--- src/rtl/det3_sequencer.sv ---
// det3_sequencer: computes the determinant of a signed 3x3 matrix held in an
// external synchronous memory. The Sarrus expansion has six three-element
// product terms. Each element read takes one ADDR and one DATA cycle, and each
// term ends with one ACC cycle. One computation is therefore 6*7 = 42 cycles,
// followed by a single DONE cycle.
module det3_sequencer #(
    parameter int ELEM_W = 8,
    parameter int RES_W  = 32
) (
    input  logic                     clk,
    input  logic                     rst,
    input  logic                     start_i,
    output logic [3:0]               mem_addr_o,
    output logic                     mem_rd_o,
    input  logic signed [ELEM_W-1:0] mem_rdata_i,
    output logic                     busy_o,
    output logic                     done_o,
    output logic signed [RES_W-1:0]  result_o
);

    typedef enum logic [2:0] {
        S_IDLE = 3'd0,
        S_ADDR = 3'd1,
        S_DATA = 3'd2,
        S_ACC  = 3'd3,
        S_DONE = 3'd4
    } state_t;

    state_t                  state_q;
    logic [2:0]              t_q;
    logic [1:0]              k_q;
    logic signed [RES_W-1:0] acc_q;
    logic signed [RES_W-1:0] prod_q;
    logic signed [RES_W-1:0] result_q;
    logic                    start_q;
    logic                    busy_q;
    logic                    done_q;
    logic                    mem_rd_q;
    logic [3:0]              mem_addr_q;

    logic                    start_evt;
    logic signed [RES_W-1:0] rdata_ext;
    logic signed [RES_W-1:0] prod_d;
    logic signed [RES_W-1:0] acc_d;

    // Sarrus term table: element address for term t, factor k.
    // Terms 0..2 are added and terms 3..5 are subtracted.
    function automatic logic [3:0] tab_addr(input logic [2:0] t, input logic [1:0] k);
        logic [3:0] a;
        case ({t, k})
            5'b000_00: a = 4'd0;
            5'b000_01: a = 4'd4;
            5'b000_10: a = 4'd8;
            5'b001_00: a = 4'd1;
            5'b001_01: a = 4'd5;
            5'b001_10: a = 4'd6;
            5'b010_00: a = 4'd2;
            5'b010_01: a = 4'd3;
            5'b010_10: a = 4'd7;
            5'b011_00: a = 4'd2;
            5'b011_01: a = 4'd4;
            5'b011_10: a = 4'd6;
            5'b100_00: a = 4'd0;
            5'b100_01: a = 4'd5;
            5'b100_10: a = 4'd7;
            5'b101_00: a = 4'd1;
            5'b101_01: a = 4'd3;
            5'b101_10: a = 4'd8;
            default:   a = 4'd0;
        endcase
        return a;
    endfunction

    // A rising edge of start relative to the previous registered sample.
    assign start_evt = start_i & ~start_q;
    assign rdata_ext = {{(RES_W-ELEM_W){mem_rdata_i[ELEM_W-1]}}, mem_rdata_i};

    // Next product and accumulator values; each is consumed only in its own state.
    always_comb begin
        prod_d = prod_q;
        acc_d  = acc_q;
        if (k_q == 2'd0) begin
            prod_d = rdata_ext;
        end else begin
            prod_d = prod_q * rdata_ext;
        end
        if (t_q < 3'd3) begin
            acc_d = acc_q + prod_q;
        end else begin
            acc_d = acc_q - prod_q;
        end
    end

    // Sequencer FSM with registered memory strobe, busy, done and result.
    always_ff @(posedge clk or posedge rst) begin
        if (rst) begin
            state_q    <= S_IDLE;
            t_q        <= 3'd0;
            k_q        <= 2'd0;
            acc_q      <= '0;
            prod_q     <= '0;
            result_q   <= '0;
            start_q    <= 1'b0;
            busy_q     <= 1'b0;
            done_q     <= 1'b0;
            mem_rd_q   <= 1'b0;
            mem_addr_q <= 4'd0;
        end else begin
            start_q    <= start_i;
            mem_rd_q   <= 1'b0;
            mem_addr_q <= 4'd0;
            done_q     <= 1'b0;
            case (state_q)
                S_IDLE: begin
                    if (start_evt) begin
                        state_q    <= S_ADDR;
                        t_q        <= 3'd0;
                        k_q        <= 2'd0;
                        acc_q      <= '0;
                        busy_q     <= 1'b1;
                        mem_rd_q   <= 1'b1;
                        mem_addr_q <= tab_addr(3'd0, 2'd0);
                    end else begin
                        busy_q <= 1'b0;
                    end
                end
                S_ADDR: begin
                    state_q <= S_DATA;
                end
                S_DATA: begin
                    prod_q <= prod_d;
                    if (k_q < 2'd2) begin
                        state_q    <= S_ADDR;
                        k_q        <= k_q + 2'd1;
                        mem_rd_q   <= 1'b1;
                        mem_addr_q <= tab_addr(t_q, k_q + 2'd1);
                    end else begin
                        state_q <= S_ACC;
                    end
                end
                S_ACC: begin
                    acc_q <= acc_d;
                    if (t_q < 3'd5) begin
                        state_q    <= S_ADDR;
                        t_q        <= t_q + 3'd1;
                        k_q        <= 2'd0;
                        mem_rd_q   <= 1'b1;
                        mem_addr_q <= tab_addr(t_q + 3'd1, 2'd0);
                    end else begin
                        // Final term: publish the result on entry to DONE.
                        state_q  <= S_DONE;
                        result_q <= acc_d;
                        done_q   <= 1'b1;
                    end
                end
                S_DONE: begin
                    state_q <= S_IDLE;
                    busy_q  <= 1'b0;
                end
                default: begin
                    state_q <= S_IDLE;
                    busy_q  <= 1'b0;
                end
            endcase
        end
    end

    assign mem_addr_o = mem_addr_q;
    assign mem_rd_o   = mem_rd_q;
    assign busy_o     = busy_q;
    assign done_o     = done_q;
    assign result_o   = result_q;

endmodule

--- config.mk ---
export PLATFORM = asap7
export DESIGN_NAME = det3_sequencer
export DESIGN_NICKNAME = d
export VERILOG_FILES = /design/src/rtl/det3_sequencer.sv
export SDC_FILE = /design/constraint.sdc
export NUM_CORES = 1
export LEC_CHECK = 0
export BUFFER_PORTS_ARGS = -buffer_cell BUFx2_ASAP7_75t_R
export CORE_UTILIZATION = 60
export CORNER = BC
export CTS_CLUSTER_SIZE = 10
export DETAILED_ROUTE_END_ITERATION = 6
export PLACE_DENSITY = 0.83
export SLEW_MARGIN = 20
export SYNTH_ARGS = -nofsm -noshare
export SYNTH_HDL_FRONTEND = slang
export SYNTH_SLANG_ARGS = --single-unit
--- constraint.sdc ---
# times in ps, capacitances in fF
create_clock -name clk -period 1177 [get_ports clk]
set_clock_uncertainty 5 [all_clocks]
set_input_delay 117.7 -clock clk [delete_from_list [all_inputs] [get_ports clk]]
set_output_delay 117.7 -clock clk [all_outputs]
set_load 10 [all_outputs]
### After elaboration in Yosys (flattened, before gate mapping)

Memory sizes are Yosys's and may differ from the RTL's.
Cells that the tools add are included.

* register bits after elaboration: 112
* memory bits (read-only): 128
* memories kept: 1

Memories
* (name not given): depth 32, bits a word 4, read ports 1, clocked after Yosys merged registers in 0, wr ports 0, line 50 `case ({t, k})`

* add/subtract/negate cells: 4
* $mul: 1
* order comparisons: 3
* equal/unequal tests: 10
* multiplexer cells: 26
* bitwise gates (word level): 3
* reduce and logical (&&, ||, !) cells: 11

Operators by type and width (count)
* 32-bit 2-to-1 mux: 3
* 32-bit case mux with 2 select lines: 1
* 32-bit adder: 1
* 32-bit by 8-bit multiplier with 32-bit output: 1
* 32-bit subtractor: 1
* 3-bit by 2-bit == test with 1-bit output (second input constant): 4
* 3-bit 2-to-1 mux: 4
* 3-bit case mux with 4 select lines: 1
* 2-bit 2-to-1 mux: 5
* 4-bit case mux with 2 select lines: 1
* 3-bit by 1-bit == test with 1-bit output (second input constant): 2
* 2-bit inequality test (second input constant): 3
* 2-bit case mux with 3 select lines: 1
* 3-bit case mux with 2 select lines: 1
* 1-bit 2-to-1 mux: 5
* 4-bit 2-to-1 mux: 1
* 2-bit case mux with 2 select lines: 1
* 2-bit AND reduction: 2
* 4-bit AND reduction: 1
* 2-bit OR reduction: 2
* 3-bit by 1-bit adder with 3-bit output (second input constant): 1
* 3-bit == test (second input constant): 1
* 3-bit logical NOT: 1
* 3-bit by 2-bit less-than comparator with 1-bit output (second input constant): 1
* other kinds (12): 13

### Depth between registers and ports, before layout

* depth in word-level cells: 6
* mapped depth: 23

### Worst setup path before layout

Ideal clock, no wire load.

* path type: input-to-reg
* from: in mem_rdata_i[1]
* to: reg prod_q[30]
* setup time: 15.6 ps
* data arrival time: 606.8 ps
* data required time: 1156.4 ps
* slack: 549.5 ps
* stages on the path: 22
* buffers on the path: 2
* cells stage by stage: BUFx2 -> NAND2x1 -> BUFx2 -> OR3x1 -> INVx1 -> FAx1 -> XOR2x2 -> FAx1 -> INVx1 -> FAx1 -> MAJx2 -> OA21x2 -> MAJx2 -> OA211x2 -> OA21x2 -> OAI21x1 -> AO32x1 -> AO21x1 -> AO21x1 -> AO21x1 -> XNOR2x2 -> AOI221x1

* cells in the longest elaborated chain, start to end: 2

Ends and longest elaborated chain
* from (decl): line 15 `input logic signed [ELEM_W-1:0] mem_rdata_i,`
* 32-bit by 8-bit multiplier with 32-bit output: line 85 `prod_d = prod_q * rdata_ext;`
* 32-bit 2-to-1 mux: line 82 `if (k_q == 2'd0) begin`
* to (signal assigned): line 131 `prod_q <= prod_d;`
* to (decl): line 33 `logic signed [RES_W-1:0] prod_q;`

Every way passes these cells.
A chain may end at the register's enable or synchronous reset.

### Final worst setup path

Same ends and word-level chain as after synthesis.

==> report_table.html <==
<table>
<tr><th>Metric</th><th>Value</th></tr>
<tr><th colspan="2">Status</th></tr>
<tr><td>Status</td><td>finished, final reports clean</td></tr>
<tr><th colspan="2">CTS</th></tr>
<tr><td>Maximum clock path buffer count</td><td>2</td></tr>
<tr><td>Number of instances resized during post-cts repair</td><td>0</td></tr>
<tr><td>TritonCTS Buffers</td><td>9</td></tr>
<tr><td>Number of clock sinks</td><td>112</td></tr>
<tr><td>CTS tree</td><td>done</td></tr>
<tr><td>Root Buffer</td><td>BUFx4_ASAP7_75t_R</td></tr>
<tr><td>Hold buffer count at cts</td><td>0</td></tr>
<tr><td>Buffer count from post-CTS setup fixing</td><td>0</td></tr>
<tr><td>Register clock-pin slew on the reported worst setup and hold paths</td><td>23 ps</td></tr>
<tr><td>Max H-tree Level</td><td>3</td></tr>
<tr><td>Clk Latency, worst-skew pair</td><td>52 ps</td></tr>
<tr><th colspan="2">Synthesis</th></tr>
<tr><td>Count of mapped cells out of synthesis</td><td>1850</td></tr>
<tr><td>Register area share after synthesis</td><td>19.2%</td></tr>
<tr><td>Most frequent cell after synthesis</td><td>INVx1_ASAP7_75t_R</td></tr>
<tr><td>Cell types with the largest area share after synthesis</td><td>DFFASRHQNx1_ASAP7_75t_R (19%), FAx1_ASAP7_75t_R (15%), XNOR2x2_ASAP7_75t_R (10%), AND2x2_ASAP7_75t_R (9.6%), INVx1_ASAP7_75t_R (7.7%)</td></tr>
<tr><td>Unique masters post-synth</td><td>45</td></tr>
<tr><td>Area leader, netlist</td><td>DFFASRHQNx1_ASAP7_75t_R</td></tr>
<tr><td>Most used flip-flop cell after synthesis</td><td>DFFASRHQNx1_ASAP7_75t_R</td></tr>
<tr><td>Post-synthesis instance area</td><td>222 sq um</td></tr>
<tr><td>Synthesis Warnings</td><td>1</td></tr>
<tr><td>Most frequent cells after synthesis</td><td>INVx1_ASAP7_75t_R (388), AND2x2_ASAP7_75t_R (243), FAx1_ASAP7_75t_R (159)</td></tr>
<tr><td>Post-synthesis sequential element count</td><td>112</td></tr>
<tr><td>Synth top area share</td><td>19.2%</td></tr>
<tr><td>Synthesized area per cell</td><td>0.120 sq um</td></tr>
<tr><td>Share of flip-flops with an asynchronous set or reset after synthesis</td><td>100%</td></tr>
<tr><th colspan="2">Critical path</th></tr>
<tr><td>Data arrival, critical path</td><td>718 ps</td></tr>
<tr><td>Critical Path Start Type</td><td>primary input</td></tr>
<tr><td>Standard cell with the maximum stage delay on the critical path</td><td>NAND2x1_ASAP7_75t_R</td></tr>
<tr><td>Crit end category</td><td>register</td></tr>
<tr><td>Critical Path RT</td><td>1208 ps</td></tr>
<tr><td>Worst stage delay on the critical path</td><td>91 ps</td></tr>
<tr><td>Ordered list of cells on the worst path</td><td>BUFx2 -&gt; BUFx3 -&gt; NAND2x1 -&gt; OR3x1 -&gt; INVx1 -&gt; FAx1 -&gt; XOR2x2 -&gt; FAx1 -&gt; INVx1 -&gt; FAx1 -&gt; MAJx2 -&gt; OA21x2 -&gt; MAJx2 -&gt; OA211x2 -&gt; OA21x2 -&gt; OAI21x1 -&gt; AO32x1 -&gt; AO21x1 -&gt; AO21x1 -&gt; AO21x1 -&gt; XNOR2x2 -&gt; AOI221x1</td></tr>
<tr><td>Maximum fanout along the worst path</td><td>37</td></tr>
<tr><td>Path type of the worst setup path</td><td>in -&gt; reg</td></tr>
<tr><th colspan="2">Drt</th></tr>
<tr><td>Wire length after detailed routing</td><td>4200 microns</td></tr>
<tr><td>Number of DRC markers after the initial detailed-route iteration</td><td>390</td></tr>
<tr><td>M3 Wirelength</td><td>2150 microns</td></tr>
<tr><td>Number of nets still failing antenna checks after routing</td><td>0</td></tr>
<tr><td>Average vias per placed instance</td><td>7.39</td></tr>
<tr><td>Average detailed-routed wire length per instance</td><td>2.02 microns</td></tr>
<tr><td>Vias</td><td>15332</td></tr>
<tr><td>First-pass iteration count of the detailed router</td><td>4</td></tr>
<tr><td>Residual DRC</td><td>0</td></tr>
<tr><td>Detail Route M4 WL</td><td>501 microns</td></tr>
<tr><td>Total routed wire length on the M2 layer</td><td>1490 microns</td></tr>
<tr><th colspan="2">GRT</th></tr>
<tr><td>GR Layer Usage M2</td><td>28.5%</td></tr>
<tr><td>Global-route wire length before repair</td><td>6920 microns</td></tr>
<tr><td>Congestion Overflow GR</td><td>0</td></tr>
<tr><td>Global-route M4 utilization</td><td>1.59%</td></tr>
<tr><td>Pin count of the biggest net entering global routing</td><td>66</td></tr>
<tr><td>Most crowded layer after global routing</td><td>M2</td></tr>
<tr><td>All-layer global routing usage</td><td>11.4%</td></tr>
<tr><td>Number of global-route vias before repair</td><td>14157</td></tr>
<tr><td>GR M3 Demand/Resource</td><td>23.7%</td></tr>
<tr><th colspan="2">Timing</th></tr>
<tr><td>Time the worst path needs with I/O delays and setup</td><td>687 ps</td></tr>
<tr><td>Number of failing setup endpoints in the final timing report</td><td>0</td></tr>
<tr><td>TNS Setup</td><td>0 ps</td></tr>
<tr><td>Tcrit/Tclk final</td><td>58.4%</td></tr>
<tr><td>Pins over their slew limit</td><td>0</td></tr>
<tr><td>Worst-Margin Slew</td><td>236 ps</td></tr>
<tr><td>Worst relative slew slack</td><td>26.3%</td></tr>
<tr><td>Achievable clock frequency</td><td>1450 MHz</td></tr>
<tr><td>Total count of hold-check failures in the final report</td><td>0</td></tr>
<tr><td>RSZ-0062 raised after global routing</td><td>no</td></tr>
<tr><th colspan="2">Floorplanning</th></tr>
<tr><td>Width of the die</td><td>21.2 microns</td></tr>
<tr><td>I/O pins</td><td>50</td></tr>
<tr><td>DIE HEIGHT</td><td>21.2 microns</td></tr>
<tr><td>Standard cell core area</td><td>362 sq um</td></tr>
<tr><td>Initial Util</td><td>61.2%</td></tr>
<tr><td>Die area</td><td>450 sq um</td></tr>
<tr><td>Number of standard-cell rows in the floorplan</td><td>70</td></tr>
<tr><th colspan="2">Placement</th></tr>
<tr><td>Routability congestion estimate</td><td>0.584</td></tr>
<tr><td>PortBufs</td><td>49</td></tr>
<tr><td>Post-detail-place hpwl</td><td>3340 microns</td></tr>
<tr><th colspan="2">Final layout</th></tr>
<tr><td>Share of cells above drive strength 1</td><td>36.7%</td></tr>
<tr><td>Fillers</td><td>1847</td></tr>
<tr><td>Number of nets in the layout</td><td>2101</td></tr>
<tr><td>Area growth from synthesis to layout</td><td>3.51%</td></tr>
<tr><td>Number of antenna repair diodes</td><td>0</td></tr>
<tr><th colspan="2">Run</th></tr>
<tr><td>Max Cap Viol</td><td>0</td></tr>
<tr><th colspan="2">Worst hold path</th></tr>
<tr><td>Hold crit path type</td><td>reg -&gt; reg</td></tr>
</table>
critical path: cells and delay by family:
| family | cells | cell delay (ps) |
|---|---|---|
| simple gates | 2 | 116 |
| compound gates | 9 | 167 |
| fa+ha+maj | 5 | 169 |
| xor+xnor | 2 | 57 |
| buf+inv | 4 | 68 |
logic make-up (layout without fill, tap and decap cells):
logic type                 after synthesis  count (layout)  share of synthesized area, %
and+or+nand+nor                        552             552                          22.5
xor gates and xnor gates               187             187                          13.5
AOI/OAI and AO/OA                      320             320                          17.1
adders and majority gates              195             195                          16.8
other                                    1             112                        0.0197
DFF                                    112             112                          19.2
buffers and inverters                  483             458                          10.9
routing by layer:
metal | up-vias | share of wire (%)
M6 | 2 | 0
M5 | 4 | 1.4
M4 | 53 | 12
M2 | 8653 | 35
M3 | 1141 | 51
M1 | 5479 | -
M7 | - | 0
sequential cells by signal (all words and copies together) (netlist names):
| name | cells |
|---|---|
| state_q | 3 |
| done_o | 1 |
| start_q | 1 |
| mem_addr_o | 4 |
| acc_q | 32 |
| result_o | 32 |
| busy_o | 1 |
| mem_rd_o | 1 |
| t_q | 3 |
| k_q | 2 |
| prod_q | 32 |
final timing paths:
kind / start / endpoint / slack (ps) / cells after the start
min in group asynchronous: rst / done_o / 83 / 2
max in group asynchronous: rst / acc_q[29] / 963 / 3
worst max register to register: prod_q[5] / prod_q[30] / 511 / 20
worst max-delay path: mem_rdata_i[1] / prod_q[30] / 490 / 22
worst min register to register: result_o[21] / result_o[21] / 35 / 1
worst min-delay path: result_o[21] / result_o[21] / 35 / 1
metrics by stage:
| stage | instances | hold slack, ps | area (sq um) | setup WS (ps) | util, % |
|---|---|---|---|---|---|
| 2_1_floorplan | 1961 | 33.1 | 227 | 550 | - |
| 3_3_place_gp | 2059 | 34.3 | 227 | 451 | 62.7 |
| 3_5_place_dp | 2060 | 34.6 | 227 | 440 | 62.8 |
| 4_1_cts | 2076 | 34.8 | 229 | 494 | 63.3 |
| 5_1_grt | 2076 | 36.9 | 229 | 473 | 63.3 |
| 6_report | 2076 | 35.3 | 229 | 490 | 63.3 |
area by class of cell:
cell class	instances	area (sq um)	area share, %
Timing Repair Buffer	54	4.13	1.80
Inverter	388	17.0	7.40
Tap cell	140	4.08	1.78
Multi-Input combinational cell	1254	155	67.5
Sequential cell	112	42.5	18.5
Tie cell	112	4.90	2.14
Clock buffer	13	1.74	0.756
Clock inverter	3	0.248	0.108
layout by cell type, fill, tap and decap left out, drive strengths merged, types with 5 or more instances in the layout:
cell type / Yosys / layout
AO31: 9 / 9
OA21: 81 / 81
FA: 159 / 159
OAI22: 22 / 22
OAI21: 39 / 39
AND3: 36 / 36
AND5: 8 / 8
INV: 388 / 391
OA211: 18 / 18
OR3: 63 / 63
AOI21: 12 / 12
NAND2: 98 / 98
MAJ: 36 / 36
AO32: 13 / 13
XOR2: 39 / 39
OA22: 5 / 5
AOI221: 6 / 6
AO21: 81 / 81
OR2: 43 / 43
OR4: 7 / 7
AND4: 22 / 22
XNOR2: 148 / 148
BUF: 95 / 67
TIEHI: 1 / 112
DFFASRHQN: 112 / 112
AND2: 243 / 243
AO221: 5 / 5
OA31: 6 / 6
AO22: 11 / 11
NOR2: 28 / 28
Power is left out: the tool's default activity adds up to more than one toggle a clock period on the data nets, which glitch-free logic cannot reach.
